<file path="src/rtl/apb_master_port.sv">
// APB initiator: one valid/ready command becomes one SETUP/ACCESS transfer, answered on a held response channel.
// Optional ACCESS watchdog is compiled in with `define APB_MASTER_TIMEOUT_EN.
module apb_master_port #(
  parameter int ADDR_WIDTH     = 5,
  parameter int DATA_WIDTH     = 32,
  parameter int TIMEOUT_CYCLES = 16
) (
  input  logic                  PCLK,
  input  logic                  PRESETn,
  input  logic                  cmd_valid,
  output logic                  cmd_ready,
  input  logic                  cmd_write,
  input  logic [ADDR_WIDTH-1:0] cmd_addr,
  input  logic [DATA_WIDTH-1:0] cmd_wdata,
  output logic                  rsp_valid,
  input  logic                  rsp_ready,
  output logic [DATA_WIDTH-1:0] rsp_rdata,
  output logic                  rsp_error,
  output logic                  PSEL,
  output logic                  PENABLE,
  output logic                  PWRITE,
  output logic [ADDR_WIDTH-1:0] PADDR,
  output logic [DATA_WIDTH-1:0] PWDATA,
  input  logic [DATA_WIDTH-1:0] PRDATA,
  input  logic                  PREADY
);

  typedef enum logic [1:0] {
    S_IDLE,
    S_SETUP,
    S_ACCESS,
    S_RESP
  } state_e;

  state_e                  state_q;
  logic                    cmd_ready_q;
  logic                    rsp_valid_q;
  logic [DATA_WIDTH-1:0]   rsp_rdata_q;
  logic                    rsp_error_q;
  logic                    psel_q;
  logic                    penable_q;
  logic                    pwrite_q;
  logic [ADDR_WIDTH-1:0]   paddr_q;
  logic [DATA_WIDTH-1:0]   pwdata_q;
  logic                    timeout_hit;

`ifdef APB_MASTER_TIMEOUT_EN
  localparam logic [7:0] TimeoutLast = 8'(TIMEOUT_CYCLES - 1);

  logic [7:0] wait_cnt_q;

  // Abort on the edge that closes the TIMEOUT_CYCLES-th wait cycle; PREADY=1 in that cycle still completes.
  assign timeout_hit = (state_q == S_ACCESS) && !PREADY && (wait_cnt_q == TimeoutLast);

  always_ff @(posedge PCLK or negedge PRESETn) begin
    if (!PRESETn) begin
      wait_cnt_q <= '0;
    end else if (state_q == S_SETUP) begin
      wait_cnt_q <= '0;
    end else if (state_q == S_ACCESS && !PREADY && wait_cnt_q != 8'hFF) begin
      wait_cnt_q <= wait_cnt_q + 8'd1;
    end
  end
`else
  assign timeout_hit = 1'b0;
`endif

  // NOTE: all state is updated with non-blocking assignments so every register samples pre-edge values.
  always_ff @(posedge PCLK or negedge PRESETn) begin
    if (!PRESETn) begin
      state_q     <= S_IDLE;
      cmd_ready_q <= 1'b1;
      rsp_valid_q <= 1'b0;
      rsp_rdata_q <= '0;
      rsp_error_q <= 1'b0;
      psel_q      <= 1'b0;
      penable_q   <= 1'b0;
      pwrite_q    <= 1'b0;
      paddr_q     <= '0;
      pwdata_q    <= '0;
    end else begin
      case (state_q)
        S_IDLE: begin
          if (cmd_valid && cmd_ready_q) begin
            pwrite_q    <= cmd_write;
            paddr_q     <= cmd_addr;
            pwdata_q    <= cmd_wdata;
            psel_q      <= 1'b1;
            cmd_ready_q <= 1'b0;
            state_q     <= S_SETUP;
          end
        end
        S_SETUP: begin
          penable_q <= 1'b1;
          state_q   <= S_ACCESS;
        end
        S_ACCESS: begin
          if (PREADY) begin
            psel_q      <= 1'b0;
            penable_q   <= 1'b0;
            rsp_valid_q <= 1'b1;
            rsp_rdata_q <= pwrite_q ? '0 : PRDATA;
            rsp_error_q <= 1'b0;
            state_q     <= S_RESP;
          end else if (timeout_hit) begin
            psel_q      <= 1'b0;
            penable_q   <= 1'b0;
            rsp_valid_q <= 1'b1;
            rsp_rdata_q <= '0;
            rsp_error_q <= 1'b1;
            state_q     <= S_RESP;
          end
        end
        S_RESP: begin
          if (rsp_ready) begin
            rsp_valid_q <= 1'b0;
            cmd_ready_q <= 1'b1;
            state_q     <= S_IDLE;
          end
        end
        default: state_q <= S_IDLE;
      endcase
    end
  end

  assign cmd_ready = cmd_ready_q;
  assign rsp_valid = rsp_valid_q;
  assign rsp_rdata = rsp_rdata_q;
  assign rsp_error = rsp_error_q;
  assign PSEL      = psel_q;
  assign PENABLE   = penable_q;
  assign PWRITE    = pwrite_q;
  assign PADDR     = paddr_q;
  assign PWDATA    = pwdata_q;

endmodule

</file>
<file path="config.mk">
export PLATFORM = asap7
export DESIGN_NAME = apb_master_port
export DESIGN_NICKNAME = d
export VERILOG_FILES = /design/src/rtl/apb_master_port.sv
export SDC_FILE = /design/constraint.sdc
export NUM_CORES = 1
export LEC_CHECK = 0
export BUFFER_PORTS_ARGS = -buffer_cell BUFx2_ASAP7_75t_R
export CAP_MARGIN = 40
export CELL_PAD_IN_SITES_DETAIL_PLACEMENT = 0
export CELL_PAD_IN_SITES_GLOBAL_PLACEMENT = 1
export CORE_MARGIN = 1.2
export CORE_UTILIZATION = 40
export CORNER = TC
export DETAILED_ROUTE_END_ITERATION = 7
export PLACE_DENSITY_LB_ADDON = 0.1
export SKIP_LAST_GASP = 1
export SLEW_MARGIN = 20
export SYNTH_ARGS = -nofsm -noshare
export SYNTH_HDL_FRONTEND = slang
export SYNTH_SLANG_ARGS = --single-unit
export TNS_END_PERCENT = 20
</file>
<file path="constraint.sdc">
# times in ps, capacitances in fF
create_clock -name PCLK -period 630 [get_ports PCLK]
set_clock_uncertainty 5 [all_clocks]
set_input_delay 94.5 -clock PCLK [delete_from_list [all_inputs] [get_ports PCLK]]
set_output_delay 94.5 -clock PCLK [all_outputs]
set_load 10 [all_outputs]
</file>
======== Word level (Yosys, flattened, before mapping) ========
Index checks and enable logic that the tools add are counted.
W data, S select, Z words.
word-level totals
  bits in registers ....................... 77
  output and inout bits ................... 75
  logic and storage cells ................. 45
operators by class
  eq/ne operators ......................... 6
  mux-type cells .......................... 16
  reduce and logical (&&, ||, !) cells .... 13
operators with widths
  operator              count
  $mux W32              2
  $reduce_and A3 Y1     4
  $pmux W1 S2           4
  $pmux W2 S4           1
  $reduce_bool A2 Y1    4
  $mux W1               6
  $mux W2               3
  $ne A2 B2 Y1 const B  3
  $reduce_and A2 Y1     3
  $eq A2 B2 Y1 const B  2
  $eq A2 B1 Y1 const B  1
  $logic_not A2 Y1      1
  $logic_and A1 B1 Y1   1

======== Logic depth before layout (Yosys ltp) ========
Gate-level depths: netlist of run 1.
  depth in word-level cells ............... 3
  mapped depth ............................ 6

======== Worst setup path before layout of run 1 ========
Ideal clock, no wire load.
  path kind ............................... register -> output
  start ................................... register pwrite_q, in the netlist PWRITE
  end ..................................... output PWRITE
  data arrival time ....................... 154.6 ps
  data required time ...................... 530.5 ps
  path slack .............................. 375.9 ps
  stages on the path, launching flop included .. 3
  buffers on the path ..................... 1
  path through ............................ DFFASRHQNx1 -> BUFx2 -> INVx1
RTL lines
  item                      RTL line  RTL
  start: declaration        42        logic pwrite_q;
  start signal: assignment  85        pwrite_q <= cmd_write;
  end: declaration          21        output logic PWRITE,
No word-level cell between the ends.

======== Worst setup path after layout of run 1 ========
  start ................................... register pwrite_q, in the netlist PWRITE
  end ..................................... output PWRITE
No word-level cell between the ends.

==> out/qor.csv, run 1 <==
metric;value;unit
max_slew headroom;0.343;
core occupancy in the finished layout;0.534;
P per Cell Area;14100;nW/µm²
CTS root buf;BUFx4;
CTS tree;done;
DR DRC count;0;
Slew @ Worst Pin;210;ps
status;complete, no violations;
Fin. Hold Viols;0;
area grow syn2layout;30.6;%
M4 wire length;127;µm
worst-path fanout max;33;
Post-CTS Hold Fix Bufs;0;
post-DP HPWL;891;µm
drt first pass iters;4;
GP Congestion;0.544;
overall power;0.976;mW
clock-pin slew on the worst setup and hold paths;22;ps
fin crit period;382;ps
post-route ant nets;0;
synth cell count leaders;DFFASRHQNx1 (76), INVx1 (76), AND4x1 (38);
register area share after synthesis;0.543;
Ys Warns;1;
Avg Inst Size Synth;0.141;µm²
Clock Latency Late Sink;62;ps
final net count;661;
clk sink count;76;
Fillers;779;
Max Slew Vio Count;0;
synthesized instance count;377;
synth unique cells;19;
setup slack, reg-to-reg;272;ps
Post-CTS Setup Repair Bufs;0;
Int Pwr;0.480;mW
Synth async-reset ratio;1.00;
routed wire length;1250;µm
Initial Util;0.409;
Startpoint Class;flop;
multi-input logic area;18.3;µm²
synthesized area;53.1;µm²
unrepaired setup endpoints after global routing;false;
Setup-failing EPs final;0;
IR drop worst, VDD;4420;µV
Seq pwr share;0.294;
M3 WL;525;µm
fin crit share;0.606;
Max-Cap Viols;0;
class of the worst hold path;in2async;
I/O pin count;150;
crit path capture type;output pin;
drt via density;6.12;
CP arrival;282;ps
Worst Path Required;531;ps
Gate power share;0.613;
Top FF cell, synth;DFFASRHQNx1;
via count;4126;
DR WL/cell;1.86;µm
cell leakage power;45.3;nW
reg2reg start;state_q[1];
Iter 0 DRT Violations;75;
vias in the first global route;3898;
share of post-route cells with drive strength above 1;0.427;
worst reg2reg endpoint;PWDATA[25];
area fraction of the dominant cell type after synthesis;0.543;
Die Span X;13.9;µm
Global Route Usage Sum;0.0794;
Psw;0.497;mW
M2 Wirelength;497;µm
sw frac;0.509;
Num CTS Buffers;9;
die area;194;µm²
Clock power frac;0.093;
area leader, netlist;DFFASRHQNx1;
R2R cell count;4;
pin count of the biggest net entering global routing;50;
Buffers on Ports;148;
core footprint;130;µm²
clk buf depth;2;
post_cts resized;0;
synth top area cells;DFFASRHQNx1 (54%), AND4x1 (7.3%), OA21x2 (6.9%);
CTS HTree Levels;3;
first-pass GRT wire length;1930;µm
f_max;2620;MHz
GRT overflow;0;
die height;13.9;µm
setup_tns;0;ps
FF+latch count, synth;76;
row cnt;42;
register area;28.8;µm²
# diodes;0;
crit path kind;reg2out;
==> power by group through the flow <==
stage / registers [mW] / logic, mW / clock network [mW]
5_1_grt: 0.292 / 0.620 / 0.0973
2_1_floorplan: 0.273 / 0.512 / 0
3_3_place_gp: 0.291 / 0.597 / 0
3_5_place_dp: 0.292 / 0.599 / 0
4_1_cts: 0.288 / 0.600 / 0.0927
6_report: 0.287 / 0.599 / 0.0909
==> metal layers <==
| metal | global-route usage | vias up | part of all wire |
|---|---|---|---|
| M7 | 0 | - | 0 |
| M4 | 0.0315 | 103 | 0.10 |
| M1 | - | 1556 | - |
| M5 | 0.0470 | 0 | 0.081 |
| M3 | 0.134 | 302 | 0.42 |
| M2 | 0.184 | 2165 | 0.40 |
| M6 | 0 | 0 | 0 |
==> cell families after synthesis <==
| logic type | after synthesis | share of synthesized area |
|---|---|---|
| buf+inv | 107 | 0.111 |
| other cells | 2 | 0.00165 |
| compound gates | 81 | 0.148 |
| simple gates | 111 | 0.197 |
| flops | 76 | 0.543 |
==> how the worst max path moves through the flow <==
stage                     cells past startpoint            end       start  slack, ps
after CTS                                     2         PWRITE      PWRITE        238
final                                         2         PWRITE      PWRITE        248
after floorplan                               2         PWRITE      PWRITE        376
after global placement                        4  rsp_rdata[18]      PREADY        252
after global routing                          2         PWRITE      PWRITE        226
after detailed placement                      3  rsp_rdata[16]  state_q[0]        246
==> registers in the layout, summed over array words and instances (netlist names) <==
name	count
PSEL	1
PENABLE	1
PWRITE	1
PADDR	5
rsp_valid	1
PWDATA	32
rsp_rdata	32
cmd_ready	1
state_q	2
==> area by class of cell <==
| class | count | share of cell area |
|---|---|---|
| Sequential cell | 76 | 0.416 |
| Multi-Input combinational cell | 192 | 0.264 |
| Timing Repair Buffer | 154 | 0.165 |
| Tie cell | 77 | 0.0486 |
| Inverter | 76 | 0.0479 |
| Tap cell | 84 | 0.0353 |
| Clock buffer | 14 | 0.0229 |
| Clock inverter | 1 | 0.00105 |
==> critical path: stages, from the launching register on <==
cell and delay, ps:
DFFASRHQNx1 141, INVx1 30, BUFx2 46
==> through the flow <==
step,cells,hold WS (ps),instance area [µm²],setup slack (ps)
global placement,657,64.7,67.4,252
detailed placement,657,65.0,67.4,246
floorplan,452,62.8,56.4,376
CTS,672,55.9,69.0,238
finish,674,52.7,69.3,248
global route,674,53.7,69.3,226
==> cells in the final DEF (no fill, tap or decap) <==
master	synthesis	layout
AND2x2	34	34
AND2x4	1	1
AND3x1	1	1
AND4x1	38	38
AO21x1	32	32
AO21x2	10	10
AOI21x1	2	2
BUFx2	26	150
BUFx3	0	4
BUFx4	0	9
BUFx6f	4	2
BUFx8	0	3
DFFASRHQNx1	76	76
INVx1	76	76
INVx3	0	1
NAND2x2	2	2
NOR2x1	2	2
OA21x2	36	36
OAI21x1	1	1
OR3x1	33	33
TIEHIx1	1	76
TIELOx1	1	1
Note: power is estimated with default switching activity, not from simulation.
==> run 2, diff against run 1 <==
--- a/config.mk
+++ b/config.mk
@@ -5,6 +5,7 @@
 export SDC_FILE = /design/constraint.sdc
 export NUM_CORES = 1
 export LEC_CHECK = 0
+export ABC_AREA = 1
 export BUFFER_PORTS_ARGS = -buffer_cell BUFx2_ASAP7_75t_R
 export CAP_MARGIN = 40
 export CELL_PAD_IN_SITES_DETAIL_PLACEMENT = 0
==> constraint.sdc (replaced) <==
# times in ps, capacitances in fF
create_clock -name PCLK -period 395 [get_ports PCLK]
set_clock_uncertainty 5 [all_clocks]
set_input_delay 59.25 -clock PCLK [delete_from_list [all_inputs] [get_ports PCLK]]
set_output_delay 59.25 -clock PCLK [all_outputs]
set_load 10 [all_outputs]
==> out/qor.csv, run 2 <==
metric;value;unit;change
status;complete, no violations;;
first-pass GRT wire length;2280;µm;+18%
pin count of the biggest net entering global routing;41;;-18%
GRT overflow;0;;unchanged
routed wire length;1400;µm;+12%
synth cell count leaders;DFFASRHQNx1 (76), INVx1 (75), NOR2x2 (55);;
crit path kind;reg2out;;
Hold Worst Slack;11.7;ps;-41.1 ps
Buffers on Ports;148;;unchanged
class of the worst hold path;in2async;;
synth top area cells;DFFASRHQNx1 (42%), NOR2x2 (12%), NAND3x1 (8.9%);;
Psw;0.950;mW;+91%
core footprint;165;µm²;+27%
# diodes;0;;unchanged
Top FF cell, synth;DFFASRHQNx1;;
DR DRC count;0;;unchanged
Iter 0 DRT Violations;77;;+2.7%
cell leakage power;51.7;nW;+14%
setup_tns;0;ps;unchanged
Int Pwr;0.760;mW;+58%
final net count;738;;+12%
Initial Util;0.414;;+0.00450
commonest cells after routing, fill and taps aside;BUFx2 (150), DFFASRHQNx1 (76), TIEHIx1 (76), INVx1 (75), NOR2x2 (55);;
die height;15.5;µm;+11%
Post-CTS Setup Repair Bufs;0;;unchanged
commonest non-fill, non-tap cell in the layout;BUFx2;;
fin crit share;0.763;;
Num CTS Buffers;9;;unchanged
Seq pwr share;0.249;;-0.045
f_max;3320;MHz;
drt via density;5.87;;-4.1%
IR drop worst, VDD;3640;µV;-18%
crit path capture type;output pin;;
drt first pass iters;2;;-2
synthesized instance count;451;;+20%
DR WL/cell;1.84;µm;-0.68%
fin worst setup slack;93.6;ps;-154 ps
fin crit period;301;ps;
via count;4469;;+8.3%
Clock power frac;0.094;;about the same
post_cts resized;0;;unchanged
post-route ant nets;0;;unchanged
Worst Path Required;331;ps;-200 ps
Slew @ Worst Pin;182;ps;-28.5 ps
Avg Inst Size Synth;0.151;µm²;+7.5%
CTS tree;done;;
synthesized area;68.3;µm²;+29%
area grow syn2layout;22.5;%;
vias in the first global route;4480;;+15%
CTS root buf;BUFx4;;
I/O pin count;150;;unchanged
Max-Cap Viols;0;;unchanged
max_slew headroom;0.432;;+0.0890
sw frac;0.555;;+0.0467
worst-path fanout max;33;;unchanged
GP Congestion;0.530;;-2.6%
unrepaired setup endpoints after global routing;false;;
fin area;83.7;µm²;+21%
Synth async-reset ratio;1.00;;unchanged
area fraction of the dominant cell type after synthesis;0.422;;-0.121
row cnt;47;;+12%
clock-pin slew on the worst setup and hold paths;24;ps;+2 ps
synth unique cells;24;;+5
clk sink count;76;;unchanged
Post-CTS Hold Fix Bufs;0;;unchanged
P per Cell Area;20400;nW/µm²;+45%
Clock Latency Late Sink;62;ps;about the same
register area share after synthesis;0.422;;-0.121
share of post-route cells with drive strength above 1;0.405;;-0.0223
area leader, netlist;DFFASRHQNx1;;
Startpoint Class;flop;;
CTS HTree Levels;3;;unchanged
Max Slew Vio Count;0;;unchanged
DP Worst Slack;115;ps;-131 ps
Global Route Usage Sum;0.0742;;-0.00517
clk buf depth;2;;unchanged
Fillers;928;;+19%
Setup-failing EPs final;0;;unchanged
CP arrival;237;ps;-45 ps
Die Span X;15.5;µm;+11%
Placement Cell Area;81.9;µm²;+21%
post-DP HPWL;1010;µm;+13%
Ys Warns;1;;unchanged
Fin. Hold Viols;0;;unchanged
die area;239;µm²;+23%
FF+latch count, synth;76;;unchanged
most frequent cell after synthesis;DFFASRHQNx1;;
overall power;1.71;mW;+75%
Gate power share;0.657;;+0.044
==> run 2: cell types whose count changed after synthesis, sizes merged, moves of 36 or more <==
cell   previous run  this run
NOR2              2        68
NAND2             2        44
AO21             42         1
OAI21             1        42
NAND3             0        39
AND4             38         0
OA21             36         0
==> run 2: metrics by stage <==
stage	instances	util
after floorplan	526	-
after global placement	746	0.496
after detailed placement	746	0.496
after CTS	761	0.507
after global routing	761	0.507
final	761	0.507
==> run 2: kinds of logic (layout without fill, tap and decap cells) <==
logic type | Yosys count | count (layout) | share of synthesized area
compound gates | 75 | 75 | 0.128
buf+inv | 111 | 252 | 0.117
simple gates | 187 | 187 | 0.333
other cells | 2 | 77 | 0.00128
flops | 76 | 76 | 0.422
==> run 2: final timing paths <==
| path | end | cells after the start | slack, ps | start |
|---|---|---|---|---|
| min | PWDATA[17] | 1 | 12 | PRESETn |
| min in group PCLK | PWDATA[17] | 3 | 13 | cmd_wdata[17] |
| max reg2reg | rsp_rdata[14] | 4 | 113 | state_q[0] |
| max | PWRITE | 3 | 94 | PWRITE |
| max in group asynchronous | PWDATA[27] | 2 | 268 | PRESETn |
| min reg2reg | rsp_valid | 1 | 54 | rsp_valid |
==> run 2: power by group through the flow <==
stage                     sequential (mW)  clock (mW)  combinational, mW
final                               0.426       0.160               1.12
after global routing                0.431       0.171               1.17
after CTS                           0.427       0.164               1.14
after global placement              0.433           0               1.13
after floorplan                     0.423           0               1.01
after detailed placement            0.434           0               1.13
==> run 2: layout make-up <==
type / instances / area, µm² / area share
multi-input combinational: 262 / 31.4 / 0.376
sequential: 76 / 28.8 / 0.344
timing repair buffer: 159 / 12.0 / 0.143
inverter: 78 / 3.51 / 0.0420
tie: 77 / 3.37 / 0.0403
tap: 94 / 2.74 / 0.0328
clock buffer: 15 / 1.82 / 0.0218
==> run 2: layer usage <==
| metal | wire [µm] | track usage | part of all wire |
|---|---|---|---|
| M2 | 554 | 0.165 | 0.39 |
| M3 | 630 | 0.138 | 0.45 |
| M7 | 0 | 0 | 0 |
| M6 | 0 | 0 | 0 |
| M5 | 96 | 0.0365 | 0.068 |
| M4 | 122 | 0.0270 | 0.087 |
==> run 2: worst max-delay path, stage by stage (launching register included) <==
cell	delay (ps)
DFFASRHQNx1	58
BUFx3	44
INVx1	26
BUFx2	43
==> run 3, diff against run 2 <==
--- a/config.mk
+++ b/config.mk
@@ -5,13 +5,13 @@
 export SDC_FILE = /design/constraint.sdc
 export NUM_CORES = 1
 export LEC_CHECK = 0
-export ABC_AREA = 1
+export ABC_AREA = 0
 export BUFFER_PORTS_ARGS = -buffer_cell BUFx2_ASAP7_75t_R
 export CAP_MARGIN = 40
 export CELL_PAD_IN_SITES_DETAIL_PLACEMENT = 0
 export CELL_PAD_IN_SITES_GLOBAL_PLACEMENT = 1
 export CORE_MARGIN = 1.2
-export CORE_UTILIZATION = 40
+export CORE_UTILIZATION = 35
 export CORNER = TC
 export DETAILED_ROUTE_END_ITERATION = 7
 export PLACE_DENSITY_LB_ADDON = 0.1
==> constraint.sdc (replaced) <==
# times in ps, capacitances in fF
create_clock -name PCLK -period 250 [get_ports PCLK]
set_clock_uncertainty 5 [all_clocks]
set_input_delay 37.5 -clock PCLK [delete_from_list [all_inputs] [get_ports PCLK]]
set_output_delay 37.5 -clock PCLK [all_outputs]
set_load 10 [all_outputs]
==> out/qor.csv, run 3 (synthesis gave the netlist of run 1 again) <==
metric;value;unit;change
status;complete, no violations;;
Placement Cell Area;68.7;µm²;-16%
reg2reg start;state_q[0];;
most used cell, CP;BUFx6f;;
row cnt;45;;-4.3%
CTS root buf;BUFx4;;
setup_tns;0;ps;unchanged
GP Congestion;0.550;;+3.7%
worst-path fanout max;11;;-67%
Die Span X;14.7;µm;-4.8%
Iter 0 DRT Violations;151;;+96%
crit path cell chain;INVx2 -> BUFx6f -> BUFx6f;;
final net count;714;;-3.3%
post-DP HPWL;934;µm;-7.5%
via count;4404;;-1.5%
class of the worst hold path;in2reg;;
share of post-route cells with drive strength above 1;0.476;;+0.0711
worst path bufs/invs;3;;unchanged
drt first pass iters;4;;+2
DR DRC count;0;;unchanged
cell leakage power;50.3;nW;-2.7%
Initial Util;0.357;;-0.0570
clk buf depth;2;;unchanged
DP Worst Slack;12.9;ps;-102 ps
core footprint;149;µm²;-9.8%
vias in the first global route;4437;;-0.96%
slowest stage delay, CP;67;ps;+9 ps
pin count of the biggest net entering global routing;53;;+29%
Slew @ Worst Pin;102;ps;-79.3 ps
critical path endpoint;cmd_ready;;
clock-pin slew on the worst setup and hold paths;22;ps;-2 ps
Startpoint Class;flop;;
Global Route Usage Sum;0.0777;;+0.00346
f_max;4110;MHz;
CTS HTree Levels;3;;unchanged
P per Cell Area;34100;nW/µm²;+67%
# diodes;0;;unchanged
Fin. Hold Viols;0;;unchanged
max_slew headroom;0.680;;+0.248
Max-Cap Viols;0;;unchanged
R2R cell count;5;;+1
die area;217;µm²;-9.5%
fin crit period;243;ps;
kind of cell adding the most delay to the critical path;flip-flops;;
GR peak layer;M2;;
routed wire length;1350;µm;-3.6%
M4 global-route usage;0.0305;;+0.00350
fin cells;733;;-3.7%
M3 usage in global routing;0.140;;+0.00180
GRT overflow;0;;unchanged
unrepaired setup endpoints after global routing;true;;
area grow syn2layout;39.2;%;
fin crit share;0.973;;
placed cells;673;;-9.8%
die height;14.7;µm;-4.8%
DR WL/cell;1.85;µm;about the same
Hold Worst Slack;4.43;ps;-7.23 ps
crit path capture type;output pin;;
worst reg2reg endpoint;PWDATA[21];;
M2 Usage GRT;0.171;;+0.00680
CTS tree;done;;
commonest non-fill, non-tap cell in the layout;BUFx2;;
commonest cells after routing, fill and taps aside;BUFx2 (191), DFFASRHQNx1 (76), TIEHIx1 (76), INVx1 (75), AND4x1 (38);;
first-pass GRT wire length;2110;µm;-7.6%
I/O pin count;150;;unchanged
clk sink count;76;;unchanged
fin area;73.9;µm²;-12%
fin worst setup slack;6.72;ps;-86.9 ps
setup slack, reg-to-reg;16;ps;-97 ps
IR drop worst, VDD;6270;µV;+72%
Max Slew Vio Count;0;;unchanged
crit path kind;reg2out;;
Num CTS Buffers;9;;unchanged
core occupancy in the finished layout;0.496;;-0.0102
Clock Latency Late Sink;62;ps;about the same
critical path's slowest cell;DFFASRHQNx1;;
post-route ant nets;0;;unchanged
CP arrival;201;ps;-36 ps
overall power;2.52;mW;+47%
Buffers on Ports;148;;unchanged
drt via density;6.01;;+2.3%
Worst Setup SP;cmd_ready;;
Setup-failing EPs final;0;;unchanged
Levels on crit path;3;;unchanged
Worst Path Required;208;ps;-123 ps
run 3: cell count changes in the layout (fill, tap and decap cells not counted), moves of 10 or more:
cell	previous run	this run
NOR2x2	55	0
BUFx2	150	191
NAND2x1	41	0
OAI21x1	42	1
AND4x1	0	38
NAND3x1	38	0
OA21x2	0	36
OR3x1	1	33
AO21x1	1	32
AOI21x1	32	2
NOR2x1	13	2
AO21x2	0	10
run 3: cell type report:
type                       instances  area (µm²)
clock buffer                      14        1.52
clock inverter                     1      0.0729
fill                             853        75.0
inverter                          76        3.34
multi-input combinational        192        18.3
sequential                        76        28.8
tap                               90        2.62
tie                               77        3.37
timing repair buffer             207        15.9
run 3: worst min path at each step:
stage | start | end | slack (ps) | cells past startpoint
2_1_floorplan | PRESETn | cmd_ready | 6 | 0
5_1_grt | cmd_wdata[21] | PWDATA[21] | 0.8 | 3
4_1_cts | cmd_wdata[25] | PWDATA[25] | 0.03 | 3
6_report | cmd_wdata[27] | PWDATA[27] | 4 | 3
3_3_place_gp | PRESETn | PWDATA[22] | 36 | 1
3_5_place_dp | PRESETn | PWDATA[18] | 36 | 1
run 3: where the power goes:
group	total, mW	internal [mW]	leakage, nW	switching (mW)
combinational	1.61	0.516	35.1	1.10
clock	0.225	0.108	1.90	0.117
sequential	0.685	0.625	13.3	0.0602
total	2.52	1.25	50.3	1.27
run 3: what timing repair did:
action	in CTS	in global routing
setup endpoints to repair	2	18
setup buffers	2	1
gates resized for setup	11	1
hold buffers	30	10
hold endpoints to repair	35	10
cloned	2	0
pin swaps	0	1
run 3: tightest hold or removal path, cell delays in order:
cell	delay [ps]
BUFx2	15
AND4x1	16
AO21x1	18
run 3: layer usage:
layer | vias to the layer above | share of wire | wire length, µm
M7 | - | 0 | 0
M6 | 0 | 0 | 0
M5 | 0 | 0.076 | 103
M4 | 99 | 0.098 | 132
M3 | 289 | 0.44 | 594
M2 | 2354 | 0.39 | 523
M1 | 1662 | - | -
